===== config.mk =====
export PLATFORM = ihp-sg13g2
export DESIGN_NAME = imem_run_ctrl_flat
export DESIGN_NICKNAME = d
export VERILOG_FILES = /design/src/rtl/imem_run_ctrl_if.sv /design/src/rtl/imem_run_ctrl.sv /design/src/flat_wrapper.sv
export SDC_FILE = /design/constraint.sdc
export NUM_CORES = 1
export LEC_CHECK = 0
export BUFFER_PORTS_ARGS = -buffer_cell sg13g2_buf_2
export CELL_PAD_IN_SITES_DETAIL_PLACEMENT = 1
export CELL_PAD_IN_SITES_GLOBAL_PLACEMENT = 1
export CORE_ASPECT_RATIO = 1.2
export CORE_MARGIN = 25
export CORE_UTILIZATION = 29
export DETAILED_ROUTE_END_ITERATION = 6
export PLACE_DENSITY_LB_ADDON = 0.1
export SLEW_MARGIN = 20
export SYNTH_ARGS = -nofsm -noshare
export SYNTH_HDL_FRONTEND = slang
export SYNTH_SLANG_ARGS = --single-unit

===== constraint.sdc =====
create_clock -name clk -period 1.21 [get_ports clk]
set_clock_uncertainty 0.05 [all_clocks]
set_input_delay 0.0605 -clock clk [delete_from_list [all_inputs] [get_ports clk]]
set_output_delay 0.0605 -clock clk [all_outputs]
set_load 0.01 [all_outputs]

===== src/rtl/imem_run_ctrl_if.sv =====
// imem_run_ctrl_if
//   Bundles the single instruction-memory port with the fetch-stage
//   request/return path so that both travel as one bus between the
//   run controller and its environment (memory macro + fetch stage).
//
// Handshake semantics (fetch side):
//   fetch_req is a level request from the fetch stage. A request counts as
//   accepted only in a cycle where fetch_grant is high. Each accepted request
//   returns exactly one word: fetch_valid is high in the following cycle, and
//   fetch_instr holds the word in that cycle. A cycle with fetch_req high but
//   no fetch_grant is a bubble. The fetch stage holds its PC and retries.
//
// Signals:
//   mem_en/mem_we/mem_addr/mem_wdata : controller -> memory port
//   mem_rdata                        : memory -> controller, 1 cycle read latency
//   fetch_req/fetch_addr             : fetch stage -> controller
//   fetch_grant/fetch_valid/fetch_instr : controller -> fetch stage
// Modports:
//   master : run controller side
//   slave  : environment side (memory and fetch stage)
interface imem_run_ctrl_if #(
  parameter int ADDR_W = 16,
  parameter int DATA_W = 32
);
  logic              mem_en;
  logic              mem_we;
  logic [ADDR_W-1:0] mem_addr;
  logic [DATA_W-1:0] mem_wdata;
  logic [DATA_W-1:0] mem_rdata;
  logic              fetch_req;
  logic [ADDR_W-1:0] fetch_addr;
  logic              fetch_grant;
  logic              fetch_valid;
  logic [DATA_W-1:0] fetch_instr;

  modport master (
    output mem_en, mem_we, mem_addr, mem_wdata,
    input  mem_rdata,
    input  fetch_req, fetch_addr,
    output fetch_grant, fetch_valid, fetch_instr
  );

  modport slave (
    input  mem_en, mem_we, mem_addr, mem_wdata,
    output mem_rdata,
    output fetch_req, fetch_addr,
    input  fetch_grant, fetch_valid, fetch_instr
  );
endinterface


===== src/rtl/imem_run_ctrl.sv =====
// imem_run_ctrl
//   Run controller and port arbiter for the CPU's single-port synchronous
//   instruction memory. Sequences IDLE -> LOAD -> IDLE -> RUN, and shares the
//   memory port between external instruction writes and CPU fetch reads.
//   External writes always win the port. Fetch reads are only served in RUN.
//
// Ports:
//   clk                 : system clock, rising edge
//   rst                 : asynchronous active-low reset
//   start               : global run request (level)
//   I_MEM_Write_Enable  : external instruction write strobe
//   I_MEM_Write_Addr    : external write address
//   I_MEM_Data_In       : external write data
//   bus                 : memory port + fetch path (imem_run_ctrl_if.master)
//   cpu_en              : high only in RUN (registered)
//   load_count          : writes accepted since last IDLE->LOAD, saturating
//   cycle_count         : cycles spent in RUN since last IDLE->RUN, wrapping
//   state               : FSM state, IDLE=0 LOAD=1 RUN=2
module imem_run_ctrl #(
  parameter int                ADDR_W = 16,
  parameter int                DATA_W = 32,
  parameter logic [DATA_W-1:0] NOOP   = '0
) (
  input  logic                clk,
  input  logic                rst,
  input  logic                start,
  input  logic                I_MEM_Write_Enable,
  input  logic [ADDR_W-1:0]   I_MEM_Write_Addr,
  input  logic [DATA_W-1:0]   I_MEM_Data_In,
  imem_run_ctrl_if.master     bus,
  output logic                cpu_en,
  output logic [ADDR_W:0]     load_count,
  output logic [31:0]         cycle_count,
  output logic [1:0]          state
);

  typedef enum logic [1:0] {
    IDLE = 2'd0,
    LOAD = 2'd1,
    RUN  = 2'd2
  } state_t;

  localparam logic [ADDR_W:0] LOAD_MAX = {1'b1, {ADDR_W{1'b0}}};
  localparam logic [ADDR_W:0] LOAD_ONE = {{ADDR_W{1'b0}}, 1'b1};

  state_t cur_state;
  state_t nxt_state;
  logic   wr_go;
  logic   rd_go;
  logic   fetch_valid_q;

  assign state = cur_state;

  // One access per cycle: a write steals the port even from a RUN fetch.
  assign wr_go = I_MEM_Write_Enable;
  assign rd_go = (cur_state == RUN) && bus.fetch_req && !I_MEM_Write_Enable;

  // Port drive is forced quiet while rst is asserted.
  always_comb begin
    bus.mem_en      = 1'b0;
    bus.mem_we      = 1'b0;
    bus.mem_addr    = '0;
    bus.mem_wdata   = '0;
    bus.fetch_grant = 1'b0;
    if (rst) begin
      if (wr_go) begin
        bus.mem_en    = 1'b1;
        bus.mem_we    = 1'b1;
        bus.mem_addr  = I_MEM_Write_Addr;
        bus.mem_wdata = I_MEM_Data_In;
      end else if (rd_go) begin
        bus.mem_en      = 1'b1;
        bus.mem_addr    = bus.fetch_addr;
        bus.fetch_grant = 1'b1;
      end
    end
  end

  // Write has priority over start in IDLE. start is ignored while loading.
  always_comb begin
    nxt_state = cur_state;
    case (cur_state)
      IDLE: begin
        if (I_MEM_Write_Enable) nxt_state = LOAD;
        else if (start)         nxt_state = RUN;
      end
      LOAD: if (!I_MEM_Write_Enable) nxt_state = IDLE;
      RUN:  if (!start)              nxt_state = IDLE;
      default: nxt_state = IDLE;
    endcase
  end

  always_ff @(posedge clk or negedge rst) begin
    if (!rst) begin
      cur_state     <= IDLE;
      cpu_en        <= 1'b0;
      fetch_valid_q <= 1'b0;
      load_count    <= '0;
      cycle_count   <= '0;
    end else begin
      cur_state     <= nxt_state;
      cpu_en        <= (nxt_state == RUN);
      fetch_valid_q <= rd_go;

      // The write that triggers IDLE->LOAD is itself the first one counted.
      if ((cur_state == IDLE) && (nxt_state == LOAD))
        load_count <= LOAD_ONE;
      else if (wr_go && (load_count != LOAD_MAX))
        load_count <= load_count + LOAD_ONE;

      if ((cur_state == IDLE) && (nxt_state == RUN))
        cycle_count <= '0;
      else if (cur_state == RUN)
        cycle_count <= cycle_count + 32'd1;
    end
  end

  // The memory's own output register holds the word read in the grant cycle,
  // so the returned instruction is that register qualified by the registered
  // valid flag. A bubble or reset shows NOOP.
  assign bus.fetch_valid = fetch_valid_q;
  assign bus.fetch_instr = fetch_valid_q ? bus.mem_rdata : NOOP;

endmodule


===== src/flat_wrapper.sv =====
// flat-port wrapper written by rule: the top's interface ports become plain ports
module imem_run_ctrl_flat 
#(
  parameter int                ADDR_W = 16,
  parameter int                DATA_W = 32,
  parameter logic [DATA_W-1:0] NOOP   = '0
)
  (clk, rst, start, I_MEM_Write_Enable, I_MEM_Write_Addr, I_MEM_Data_In, cpu_en, load_count, cycle_count, state, bus_mem_en, bus_mem_we, bus_mem_addr, bus_mem_wdata, bus_mem_rdata, bus_fetch_req, bus_fetch_addr, bus_fetch_grant, bus_fetch_valid, bus_fetch_instr);
  imem_run_ctrl_if #(.ADDR_W(ADDR_W), .DATA_W(DATA_W)) bus_i ();
  input  logic clk;
  input  logic rst;
  input  logic start;
  input  logic I_MEM_Write_Enable;
  input  logic [ADDR_W-1:0] I_MEM_Write_Addr;
  input  logic [DATA_W-1:0] I_MEM_Data_In;
  output logic cpu_en;
  output logic [ADDR_W:0] load_count;
  output logic [31:0] cycle_count;
  output logic [1:0] state;
  output wire logic [$bits(bus_i.mem_en)-1:0] bus_mem_en;
  output wire logic [$bits(bus_i.mem_we)-1:0] bus_mem_we;
  output wire logic [$bits(bus_i.mem_addr)-1:0] bus_mem_addr;
  output wire logic [$bits(bus_i.mem_wdata)-1:0] bus_mem_wdata;
  input wire logic [$bits(bus_i.mem_rdata)-1:0] bus_mem_rdata;
  input wire logic [$bits(bus_i.fetch_req)-1:0] bus_fetch_req;
  input wire logic [$bits(bus_i.fetch_addr)-1:0] bus_fetch_addr;
  output wire logic [$bits(bus_i.fetch_grant)-1:0] bus_fetch_grant;
  output wire logic [$bits(bus_i.fetch_valid)-1:0] bus_fetch_valid;
  output wire logic [$bits(bus_i.fetch_instr)-1:0] bus_fetch_instr;
  assign bus_mem_en = bus_i.mem_en;
  assign bus_mem_we = bus_i.mem_we;
  assign bus_mem_addr = bus_i.mem_addr;
  assign bus_mem_wdata = bus_i.mem_wdata;
  assign bus_i.mem_rdata = bus_mem_rdata;
  assign bus_i.fetch_req = bus_fetch_req;
  assign bus_i.fetch_addr = bus_fetch_addr;
  assign bus_fetch_grant = bus_i.fetch_grant;
  assign bus_fetch_valid = bus_i.fetch_valid;
  assign bus_fetch_instr = bus_i.fetch_instr;
  imem_run_ctrl #(.ADDR_W(ADDR_W), .DATA_W(DATA_W), .NOOP(NOOP)) u_core (.clk(clk), .rst(rst), .start(start), .I_MEM_Write_Enable(I_MEM_Write_Enable), .I_MEM_Write_Addr(I_MEM_Write_Addr), .I_MEM_Data_In(I_MEM_Data_In), .bus(bus_i), .cpu_en(cpu_en), .load_count(load_count), .cycle_count(cycle_count), .state(state));
endmodule

===== ihp-sg13g2_excerpts/config.mk =====
# Some lines of ihp-sg13g2/config.mk
# The design's config.mk overrides what is set with ?=.
export DONT_USE_CELLS += \
sg13g2_lgcp_1 \
sg13g2_sighold \
sg13g2_slgcp_1 \
sg13g2_dfrbp_2
export MIN_ROUTING_LAYER    ?= Metal2
export MAX_ROUTING_LAYER    ?= Metal5

===== ihp-sg13g2_excerpts/tech.lef =====
# Some lines of ihp-sg13g2/lef/sg13g2_tech.lef
LAYER Metal1
  TYPE ROUTING ;
  DIRECTION HORIZONTAL ;
  PITCH 0.42 ;
  WIDTH 0.16 ;
END Metal1
LAYER Metal2
  TYPE ROUTING ;
  DIRECTION VERTICAL ;
  PITCH 0.48 ;
  WIDTH 0.20 ;
END Metal2
LAYER Metal3
  TYPE ROUTING ;
  DIRECTION HORIZONTAL ;
  PITCH 0.42 ;
  WIDTH 0.20 ;
END Metal3
LAYER Metal4
  TYPE ROUTING ;
  DIRECTION VERTICAL ;
  PITCH 0.48 ;
  WIDTH 0.20 ;
END Metal4
LAYER Metal5
  TYPE ROUTING ;
  DIRECTION HORIZONTAL ;
  PITCH 0.42 ;
  WIDTH 0.20 ;
END Metal5
# Some lines of ihp-sg13g2/lef/sg13g2_stdcell.lef
SITE CoreSite
  CLASS CORE ;
  SIZE 0.48 BY 3.78 ;
END CoreSite

===== ihp-sg13g2_excerpts/setRC.tcl =====
# Some lines of ihp-sg13g2/setRC.tcl
# kohm/um and pF/um, for estimates until the routed wires are extracted.
set_layer_rc -layer Metal2 -resistance 2.53519E-03 -capacitance 1.69121E-04
set_layer_rc -layer Metal3 -resistance 1.54329E-03 -capacitance 1.82832E-04
set_layer_rc -layer Metal4 -resistance 6.31424E-04 -capacitance 1.66454E-04
set_layer_rc -layer Metal5 -resistance 6.84051E-04 -capacitance 8.57431E-05
set_wire_rc -signal -resistance 2.07259E-03 -capacitance 1.73072E-04
set_wire_rc -clock -resistance 2.48603E-03 -capacitance 1.44812E-04

===== ihp-sg13g2_excerpts/cells.lib =====
/* Parts of the Liberty data used for synthesis and timing (excerpt, values as in the source). It
   holds, for a selection of cell families, the type with the most total area after synthesis of run
   1. Some cells of the worst setup path after layout of run 1 are included. Delay tables are given
   for some arcs of that path, cut to the rows and columns near its slews and loads. Other cells,
   attributes and tables are omitted. */
/* ihp-sg13g2/lib/sg13g2_stdcell_typ_1p20V_25C.lib */
library (sg13g2_stdcell_typ_1p20V_25C) {
  delay_model : table_lookup;
  capacitive_load_unit (1,pf);
  leakage_power_unit : "1pW";
  time_unit : "1ns";
  voltage_unit : "1V";
  nom_temperature : 25;
  nom_voltage : 1.2;
  operating_conditions (sg13g2_stdcell_typ_1p20V_25C) {
    process : 1;
    temperature : 25;
    voltage : 1.2;
  }
  lu_table_template (TIMING_DELAY_7x7ds1) {
    variable_1 : input_net_transition;
    variable_2 : total_output_net_capacitance;
  }
  cell (sg13g2_a21oi_1) {
    area : 9.072;
    pin (Y) {
      direction : "output";
      function : "!((A1*A2)+B1)";
      timing () {
        related_pin : "A1";
        timing_sense : negative_unate;
        timing_type : combinational;
        cell_rise (TIMING_DELAY_7x7ds1) {
          index_1 ("0.0186, 0.0966");
          index_2 ("0.001, 0.0234, 0.039");
          values ( \
            "0.0469102, 0.178703, 0.268736", \
            "0.0726478, 0.211162, 0.301619" \
          );
        }
      }
    }
    pin (A1) {
      direction : "input";
      capacitance : 0.00301392;
      rise_capacitance : 0.00298592;
      fall_capacitance : 0.00304192;
    }
    pin (A2) {
      direction : "input";
      capacitance : 0.00304949;
      rise_capacitance : 0.00309582;
      fall_capacitance : 0.00300316;
    }
    pin (B1) {
      direction : "input";
      capacitance : 0.00287829;
      rise_capacitance : 0.0029488;
      fall_capacitance : 0.00280779;
    }
  }
  cell (sg13g2_and2_1) {
    area : 9.072;
    cell_leakage_power : 137.61;
    pin (X) {
      direction : "output";
      function : "(A*B)";
    }
    pin (A) {
      direction : "input";
      capacitance : 0.00254256;
      rise_capacitance : 0.00254437;
      fall_capacitance : 0.00254074;
    }
    pin (B) {
      direction : "input";
      capacitance : 0.00253612;
      rise_capacitance : 0.0025895;
      fall_capacitance : 0.00248274;
    }
  }
  cell (sg13g2_buf_8) {
    area : 23.5872;
    pin (X) {
      direction : "output";
      function : "A";
      timing () {
        related_pin : "A";
        timing_sense : positive_unate;
        timing_type : combinational;
        cell_fall (TIMING_DELAY_7x7ds1) {
          index_1 ("0.0186, 0.0966");
          index_2 ("0.001, 0.1872");
          values ( \
            "0.0630408, 0.128584", \
            "0.100198, 0.166951" \
          );
        }
      }
    }
    pin (A) {
      direction : "input";
      capacitance : 0.00856578;
      rise_capacitance : 0.00870885;
      fall_capacitance : 0.00842272;
    }
  }
  cell (sg13g2_dfrbpq_1) {
    area : 48.9888;
    cell_leakage_power : 510.516;
    pin (Q) {
      direction : "output";
      function : "IQ";
      timing () {
        related_pin : "CLK";
        timing_sense : non_unate;
        timing_type : rising_edge;
        cell_rise (TIMING_DELAY_7x7ds1) {
          index_1 ("0.0186, 0.0966");
          index_2 ("0.001, 0.0234, 0.039");
          values ( \
            "0.156312, 0.221556, 0.264872", \
            "0.193883, 0.259702, 0.303134" \
          );
        }
      }
    }
    pin (CLK) {
      direction : "input";
      capacitance : 0.00276968;
      rise_capacitance : 0.00296935;
      fall_capacitance : 0.00253673;
    }
    pin (D) {
      direction : "input";
      capacitance : 0.00141962;
      rise_capacitance : 0.00140953;
      fall_capacitance : 0.00142972;
    }
    pin (RESET_B) {
      direction : "input";
      capacitance : 0.00508666;
      rise_capacitance : 0.00509659;
      fall_capacitance : 0.00507838;
    }
    ff (IQ,IQN) {
      clear : "RESET_B'";
      clocked_on : "CLK";
      next_state : "D";
    }
  }
  cell (sg13g2_nand4_1) {
    area : 10.8864;
    pin (Y) {
      direction : "output";
      function : "!(A*B*C*D)";
      timing () {
        related_pin : "A";
        timing_sense : negative_unate;
        timing_type : combinational;
        cell_fall (TIMING_DELAY_7x7ds1) {
          index_1 ("0.174, 0.3294, 0.6408");
          index_2 ("0.001, 0.0234, 0.039");
          values ( \
            "0.101703, 0.302745, 0.426483", \
            "0.128065, 0.362824, 0.492718", \
            "0.166688, 0.458366, 0.607765" \
          );
        }
      }
      timing () {
        related_pin : "D";
        timing_sense : negative_unate;
        timing_type : combinational;
        cell_fall (TIMING_DELAY_7x7ds1) {
          index_1 ("0.0186, 0.0966, 0.174");
          index_2 ("0.001, 0.0234, 0.039");
          values ( \
            "0.0829563, 0.26089, 0.383439", \
            "0.108794, 0.289985, 0.412895", \
            "0.1265, 0.313436, 0.436884" \
          );
        }
      }
    }
    pin (A) {
      direction : "input";
      capacitance : 0.00287103;
      rise_capacitance : 0.00290247;
      fall_capacitance : 0.00283958;
    }
    pin (B) {
      direction : "input";
      capacitance : 0.00301034;
      rise_capacitance : 0.00310698;
      fall_capacitance : 0.00291369;
    }
    pin (C) {
      direction : "input";
      capacitance : 0.00302907;
      rise_capacitance : 0.00313842;
      fall_capacitance : 0.00291972;
    }
    pin (D) {
      direction : "input";
      capacitance : 0.00299934;
      rise_capacitance : 0.00312127;
      fall_capacitance : 0.00287742;
    }
  }
  cell (sg13g2_nor4_2) {
    area : 21.7728;
    pin (Y) {
      direction : "output";
      function : "!(A+B+C+D)";
      timing () {
        related_pin : "A";
        timing_sense : negative_unate;
        timing_type : combinational;
        cell_rise (TIMING_DELAY_7x7ds1) {
          index_1 ("0.174, 0.3294");
          index_2 ("0.001, 0.0468, 0.078");
          values ( \
            "0.153314, 0.431654, 0.616906", \
            "0.175937, 0.465974, 0.651832" \
          );
        }
      }
    }
    pin (A) {
      direction : "input";
      capacitance : 0.00575888;
      rise_capacitance : 0.00569235;
      fall_capacitance : 0.0058254;
    }
    pin (B) {
      direction : "input";
      capacitance : 0.00571716;
      rise_capacitance : 0.00569981;
      fall_capacitance : 0.0057345;
    }
    pin (C) {
      direction : "input";
      capacitance : 0.00567206;
      rise_capacitance : 0.00570015;
      fall_capacitance : 0.00564397;
    }
    pin (D) {
      direction : "input";
      capacitance : 0.00553397;
      rise_capacitance : 0.00571868;
      fall_capacitance : 0.00534926;
    }
  }
  cell (sg13g2_o21ai_1) {
    area : 9.072;
    cell_leakage_power : 126.64;
    pin (Y) {
      direction : "output";
      function : "!((A1+A2)*B1)";
    }
    pin (A1) {
      direction : "input";
      capacitance : 0.00337155;
      rise_capacitance : 0.00346418;
      fall_capacitance : 0.00327892;
    }
    pin (A2) {
      direction : "input";
      capacitance : 0.0033406;
      rise_capacitance : 0.00352754;
      fall_capacitance : 0.00315366;
    }
    pin (B1) {
      direction : "input";
      capacitance : 0.00320963;
      rise_capacitance : 0.00329962;
      fall_capacitance : 0.00311964;
    }
  }
  cell (sg13g2_or3_1) {
    area : 12.7008;
    pin (X) {
      direction : "output";
      function : "(A+B+C)";
      timing () {
        related_pin : "C";
        timing_sense : positive_unate;
        timing_type : combinational;
        cell_fall (TIMING_DELAY_7x7ds1) {
          index_1 ("0.0186, 0.0966");
          index_2 ("0.001, 0.0234");
          values ( \
            "0.11264, 0.18736", \
            "0.141305, 0.216676" \
          );
        }
      }
    }
    pin (A) {
      direction : "input";
      capacitance : 0.00259423;
      rise_capacitance : 0.00260481;
      fall_capacitance : 0.00258366;
    }
    pin (B) {
      direction : "input";
      capacitance : 0.00252763;
      rise_capacitance : 0.00256438;
      fall_capacitance : 0.00249088;
    }
    pin (C) {
      direction : "input";
      capacitance : 0.00240308;
      rise_capacitance : 0.00249939;
      fall_capacitance : 0.00230678;
    }
  }
}

Cells and area after synthesis of run 1, for the excerpt's cell types
- cells by type (cell ; count ; area (um^2)):
    dfrbpq_1 ; 52 ; 2547.4
    and2_1 ; 71 ; 644.1
    o21ai_1 ; 35 ; 317.5
    nand4_1 ; 20 ; 217.7
    a21oi_1 ; 12 ; 108.9
    or3_1 ; 5 ; 63.5
    nor4_2 ; 1 ; 21.8
    other types (22) ; 211 ; 1902.7
    total ; 407 ; 5823.6

Cell delays on the worst setup path of the routed design of run 1
Extracted parasitics: loads include the wires, and delays are computed at the effective capacitance, not at the whole load.
- path type: flip-flop to flip-flop
- launch clock arrival: 0.1755 ns
- arc by arc (cell ; timing arc ; edges ; input wire delay (ns) ; input transition (ns) ; load capacitance (pF) ; arc delay (ns)):
    dfrbpq_1 ; CLK->Q ; rise->rise ; 0.0000 ; 0.0312 ; 0.0084 ; 0.1841
    nand4_1 ; D->Y ; rise->fall ; 0.0001 ; 0.0442 ; 0.0131 ; 0.1880
    nor4_2 ; A->Y ; fall->rise ; 0.0002 ; 0.1742 ; 0.0128 ; 0.2250
    nand4_1 ; A->Y ; rise->fall ; 0.0002 ; 0.1751 ; 0.0032 ; 0.1213
    buf_2 ; A->X ; fall->fall ; 0.0000 ; 0.0972 ; 0.0221 ; 0.1263
    buf_8 ; A->X ; fall->fall ; 0.0002 ; 0.0471 ; 0.0253 ; 0.0852
    or3_1 ; C->X ; fall->fall ; 0.0002 ; 0.0255 ; 0.0048 ; 0.1279
    a21oi_1 ; A1->Y ; fall->rise ; 0.0000 ; 0.0388 ; 0.0021 ; 0.0604
- arrival: 1.2945 ns
- data required time: 1.2090 ns
- setup slack: -0.0855 ns

==> results of run 1 <==
## critical path, stage by stage, from the launching register on
cell and delay [ns]:
dfrbpq_1 0.18, nand4_1 0.19, nor4_2 0.22, nand4_1 0.12, buf_2 0.13, buf_8 0.09
or3_1 0.13, a21oi_1 0.06
## timing repair
action / 4_1_cts / 5_1_grt
hold buffers: 1 / 0
hold endpoints to repair: 1 / 0
endpoints found under the setup margin: 37 / 47
pin swaps: 21 / 17
setup buffers: 6 / 9
gates resized for setup: 15 / 20
## registers in the layout, summed over array words and instances, names as in the netlist
| signal | cells |
|---|---|
| u_core.load_count | 17 |
| u_core.bus.fetch_valid | 1 |
| u_core.cpu_en | 1 |
| u_core.state | 1 |
| u_core.cycle_count | 32 |
## cell families (layout without fill, tap and decap cells)
| logic type | Yosys count | after routing | share of synthesized area (%) |
|---|---|---|---|
| AND/OR/NAND/NOR | 218 | 218 | 34.77 |
| XOR/XNOR | 18 | 18 | 4.486 |
| multiplexers | 1 | 1 | 0.3116 |
| flip-flops | 52 | 52 | 43.74 |
| buffers and inverters | 52 | 387 | 5.764 |
| AO/OA/AOI/OAI | 66 | 66 | 10.92 |
## metal layers
metal   part of all wire, %  GRT usage [%]  up-vias  wire (microns)
Metal1                    -              -     2098               -
Metal4                  2.4        0.09700        0             606
Metal3                   45          13.33       80           11330
Metal2                   53          22.93     1948           13530
Metal5                    0              0        -               0
## placed cells by master, fill, tap and decap left out, drive strengths merged
cell type	n
a21o	2
a21oi	12
a22oi	17
and2	71
and3	4
and4	5
buf	353
dfrbpq	52
dlygate4sd3	1
inv	33
mux2	1
nand2	20
nand2b	2
nand3	29
nand3b	3
nand4	20
nor2	33
nor2b	6
nor3	9
nor4	7
o21ai	35
or2	3
or3	5
or4	1
xnor2	6
xor2	12
## where the power goes
group	switching [mW]	total, mW	internal, mW
registers	0.0229	2.41	2.38
clock network	0.455	1.04	0.586
logic	0.267	0.504	0.238
total	0.744	3.95	3.21
## worst paths after layout
kind,start,end,slack [ns],cells after the start
min in group asynchronous,rst,u_core.cycle_count[8]$_DFFE_PN0P_,0.10,1
worst max register to register,u_core.cycle_count[6]$_DFFE_PN0P_,u_core.cycle_count[25]$_DFFE_PN0P_,-0.09,7
max in group asynchronous,rst,u_core.cycle_count[13]$_DFFE_PN0P_,0.46,3
worst min-delay path,bus_fetch_req,u_core.bus.fetch_valid$_DFF_PN0_,0.02,2
worst min register to register,u_core.cycle_count[28]$_DFFE_PN0P_,u_core.cycle_count[28]$_DFFE_PN0P_,0.26,1
worst max-delay path,u_core.cycle_count[6]$_DFFE_PN0P_,u_core.cycle_count[25]$_DFFE_PN0P_,-0.09,7
## final cells by class
class / instances / area share, %
timing repair buffer: 342 / 34.07
multi-input combinational: 303 / 33.41
sequential: 52 / 27.99
clock buffer: 12 / 2.561
inverter: 29 / 1.727
clock inverter: 4 / 0.2382
## metrics by stage
stage	instance area [sq um]	setup TNS, ns	instances
6_report	9139	-0.9336	742
5_1_grt	9139	-3.816	742
4_1_cts	8952	-0.7440	734
3_5_place_dp	8535	-0.8888	711
3_3_place_gp	8535	-0.5067	711
2_1_floorplan	5839	-0.6348	407
==> impl_metrics.py, run 1 <==
metrics = {
    "timing": {
        "finalSetupViolCount": 15,
        "hold_viol_final": 0,
        "fin_crit_ns": 1.296,
        "hold-worst-slack_ns": 0.01772,
        "fmax_mhz": 771.9,
        "worst_slew_pin_slew_ns": 0.2607,
        "maxSlewHeadroom_pct": 89.60,
        "report.final.slew_viol_count": 0,
        "period_share_pct": 107.1,
        "drv_fanout": 0,
        "worst_slack_ns": -0.08550,
        "rsz0062_at_grt": "yes",
    },
    "setup_path": {
        "start_kind": "flop",
        "crit_path_end_kind": "flop",
        "crit_arrival_ns": 1.29,
        "required_ns": 1.21,
        "path_max_fanout": 7,
        "worstSetupPathType": "flop to flop",
    },
    "drt": {
        "drt_iter0_drc": 222,
        "num_vias": 4126,
        "wirelength_microns": 25470,
        "drc": 0,
        "final_antenna_net_count": 0,
        "vias_per_cell": 5.561,
        "wl_per_cell_microns": 34.32,
        "drtPass1Iterations": 4,
    },
    "placement": {
        "port_buffers": 236,
        "place.gp.congestion": 0.6846,
        "place_ws_ns": -0.09543,
        "hpwl_microns": 22200,
    },
    "floorplan": {
        "dieHeight_microns": 205.2,
        "core-area_sq_mm": 0.01945,
        "row_count": 40,
        "fp.dieW_microns": 179.4,
        "die-area_sq_mm": 0.03681,
        "initial_core_util_pct": 29.94,
        "ios": 237,
        "taps": 0,
    },
    "logic_synthesis": {
        "synth.top_cell.area_share_pct": 43.74,
        "synth_most_common_cell": "and2_1",
        "yosysWarnings": 1,
        "ys_types": 29,
        "yosysSeqAreaShare_pct": 43.74,
        "postSynthAreaPerCell_sq_um": 14.31,
        "postSynthCellCount": 407,
        "synth_nets": 508,
        "synthesis.area_sq_mm": 0.005824,
        "ys_ff_latch": 52,
        "synthFlopType": "dfrbpq_1",
        "synth_largest_area_cell": "dfrbpq_1",
        "synth_common_cells": "and2_1 (71), dfrbpq_1 (52), o21ai_1 (35), nor2_1 (33)",
        "synth_area_leaders": "dfrbpq_1 (44%), and2_1 (11%), o21ai_1 (5.5%)",
    },
    "pwr": {
        "p_leak_nw": 624.5,
        "p_per_area_mw_per_mm2": 432.4,
        "power_mw": 3.952,
        "peakVddDrop_mv": 4.480,
    },
    "clock_tree": {
        "root_buffer": "buf_8",
        "clkLatencyLatePin_ns": 0.18,
        "cts_buffers": 9,
        "clkTransAtPathRegs_ns": 0.03,
        "cts_sinks": 52,
        "htree_levels": 3,
        "tritoncts": "done",
        "cts.path.max_buffers": 2,
    },
    "cells_and_area": {
        "register_area_sq_mm": 0.002558,
        "area_growth_pct": 56.92,
        "final_util_pct": 46.99,
        "antenna_cells": 0,
        "multi_input_area_sq_mm": 0.003054,
        "drive_gt1_share_pct": 40.03,
        "final_nets": 838,
        "fill_cells": 1469,
    },
    "run_status": {
        "violations": "negative setup slack",
        "status": "finished, violations left",
    },
    "grt": {
        "grt_first_pass_wirelength_microns": 34990,
        "antenna_found_initial": 0,
        "grt_pass1_vias": 4121,
        "grt_max_degree": 9,
        "gr-total-overflow": 0,
        "track_usage_pct": 8.843,
    },
    "worst_hold_path": {
        "min_path_type": "input pin to flop",
    },
    "job": {
        "maxCapViolCount": 0,
    },
}
(Power assumes the default switching activity.)
==> run 2: changes to the inputs <==
CELL_PAD_IN_SITES_DETAIL_PLACEMENT = default   (was 1)
CELL_PAD_IN_SITES_GLOBAL_PLACEMENT = default   (was 1)
CORE_UTILIZATION = 35   (was 29)
PLACE_DENSITY = 0.69   (was default)
PLACE_DENSITY_LB_ADDON = default   (was 0.1)
==> impl_metrics.py, run 2 (same netlist as run 1, synthesis figures left out) <==
metrics = {
    "drt": {
        "drc": 0,
        "final_antenna_net_count": 0,
        "vias_per_cell": 5.466,
        "num_vias": 4056,
        "wirelength_microns": 21850,
        "drt_iter0_drc": 319,
        "metal2_length_microns": 12940,
        "drtPass1Iterations": 4,
        "wl_metal4_microns": 422,
        "dr_wl_metal3_microns": 8485,
        "wl_per_cell_microns": 29.44,
    },
    "job": {
        "maxCapViolCount": 0,
    },
    "cells_and_area": {
        "fin_area_sq_mm": 0.009057,
        "final_util_pct": 56.83,
        "layout_common_cells": "buf_2 (251), buf_1 (79), and2_1 (70), dfrbpq_1 (47), o21ai_1 (35)",
        "drive_gt1_share_pct": 39.62,
        "final_common_cell": "buf_2",
        "antenna_cells": 0,
        "largest-register": "u_core.cycle_count",
        "fill_cells": 936,
        "area_growth_pct": 55.51,
        "largestRegisters": "u_core.cycle_count (32), u_core.load_count (17)",
        "largest_reg_flops": 32,
        "instances_no_fill": 742,
        "final_nets": 838,
    },
    "clock_tree": {
        "tritoncts": "done",
        "cts_sinks": 52,
        "clkTransAtPathRegs_ns": 0.05,
        "cts.path.max_buffers": 2,
        "clkLatencyLatePin_ns": 0.24,
        "root_buffer": "buf_4",
        "htree_levels": 3,
        "cts_buffers": 9,
    },
    "floorplan": {
        "row_count": 36,
        "fp.dieW_microns": 167.8,
        "ios": 237,
        "dieHeight_microns": 191.3,
        "die-area_sq_mm": 0.03209,
        "taps": 0,
        "initial_core_util_pct": 36.54,
        "core-area_sq_mm": 0.01594,
    },
    "pwr": {
        "p_leak_nw": 482.3,
        "switching_share_pct": 18.46,
        "intPower_mw": 2.924,
        "p_per_area_mw_per_mm2": 396.0,
        "clockPowerShare_pct": 19.6,
        "power_mw": 3.587,
        "power.switching_mw": 0.6619,
        "power.share.sequential_pct": 66.8,
        "peakVddDrop_mv": 10.03,
        "p_comb_share_pct": 13.6,
    },
    "worst_hold_path": {
        "whs_path_depth": 4,
        "hp-start": "I_MEM_Write_Enable",
        "min_path_type": "input pin to flop",
    },
    "timing": {
        "worst_slack_ns": -0.06717,
        "drv_fanout": 0,
        "period_share_pct": 105.6,
        "worst_slew_pin_slew_ns": 0.2652,
        "hold_viol_final": 0,
        "finalSetupTns_ns": -0.7828,
        "maxSlewHeadroom_pct": 89.42,
        "report.final.slew_viol_count": 0,
        "rsz0062_at_grt": "yes",
        "fmax_mhz": 783.0,
        "fin_crit_ns": 1.277,
        "finalSetupViolCount": 26,
        "hold-worst-slack_ns": 0.05455,
    },
    "grt": {
        "grt_pass1_vias": 4053,
        "grt_use_metal4_pct": 0.08415,
        "grt_use_metal3_pct": 12.50,
        "grt.busiest_layer": "Metal2",
        "antenna_found_initial": 0,
        "grt_max_degree": 9,
        "gr-usage-metal2_pct": 23.67,
        "gr-total-overflow": 0,
        "track_usage_pct": 8.729,
        "grt_first_pass_wirelength_microns": 30960,
    },
    "run_status": {
        "violations": "negative setup slack",
        "status": "finished, violations left",
    },
    "setup_path": {
        "worstSetupPathType": "flop to flop",
        "crit_top_cell": "nand4_1",
        "crit_start": "u_core.cycle_count[3]$_DFFE_PN0P_",
        "critPathBufInv": 2,
        "r2r-start": "u_core.cycle_count[3]$_DFFE_PN0P_",
        "r2r-end": "u_core.cycle_count[25]$_DFFE_PN0P_",
        "slowest_stage": "dfrbpq_2",
        "start_kind": "flop",
        "reg2reg_depth": 7,
        "r2r_slack_ns": -0.07,
        "crit_path_end_kind": "flop",
        "slowest_delay_ns": 0.19,
        "crit_arrival_ns": 1.34,
        "path_max_fanout": 6,
        "cp-endpoint": "u_core.cycle_count[25]$_DFFE_PN0P_",
        "required_ns": 1.27,
        "worst-path-stages": 7,
        "crit_family": "simple AND/OR/NAND/NOR gates",
        "path_cells": "nand4_1 -> nor4_2 -> nand4_1 -> buf_2 -> buf_8 -> or3_1 -> a21oi_2",
    },
    "placement": {
        "placed_area_sq_mm": 0.008568,
        "hpwl_microns": 18770,
        "port_buffers": 236,
        "place_ws_ns": -0.1458,
        "dp.cells": 715,
        "place.gp.congestion": 0.6236,
    },
}
[run 2: cell count changes in the layout (fill, tap and decap cells not counted), sizes merged]
cell         delta
buf             -2
dlygate4sd3     +2
[run 2: power by group through the flow]
stage / sequential, mW / clock, mW / combinational [mW]
2_1_floorplan: 2.45 / 0 / 0.144
3_3_place_gp: 2.43 / 0 / 0.470
3_5_place_dp: 2.43 / 0 / 0.480
4_1_cts: 2.39 / 0.719 / 0.488
5_1_grt: 2.39 / 0.783 / 0.535
6_report: 2.39 / 0.704 / 0.488
[run 2: per-layer routing]
| metal | part of all wire, % | vias to the layer above |
|---|---|---|
| Metal5 | 0 | - |
| Metal1 | - | 2100 |
| Metal4 | 1.9 | 0 |
| Metal3 | 39 | 84 |
| Metal2 | 59 | 1872 |
[run 2: worst min-delay path, cell delays in order]
cell and delay, ns:
buf_2 0.09, nand3_1 0.05, xor2_1 0.07, nor2_1 0.03
[run 2: area by class of cell]
cell class	instances	area, sq um	share of cell area, %
clock buffers	12	152.4	1.683
clock inverters	4	21.77	0.2404
inverters	29	157.9	1.743
multi-input cells	303	3035	33.51
flip-flops and latches	52	2556	28.23
repair buffers	342	3133	34.60
[run 2: worst min path at each step]
stage	slack [ns]	endpoint
3_3_place_gp	0.18	u_core.cpu_en$_DFF_PN0_
3_5_place_dp	0.18	u_core.cpu_en$_DFF_PN0_
6_report	0.05	u_core.load_count[4]$_DFFE_PN0P_
5_1_grt	0.07	u_core.load_count[11]$_DFFE_PN0P_
2_1_floorplan	0.10	u_core.cpu_en$_DFF_PN0_
4_1_cts	0.05	u_core.load_count[4]$_DFFE_PN0P_
[run 2: repair_timing]
action,CTS,global route
hold buffers,3,0
pin swaps,11,31
setup buffers,6,5
setup endpoints to repair,35,52
endpoints found under the hold margin,4,0
gates resized for setup,11,25
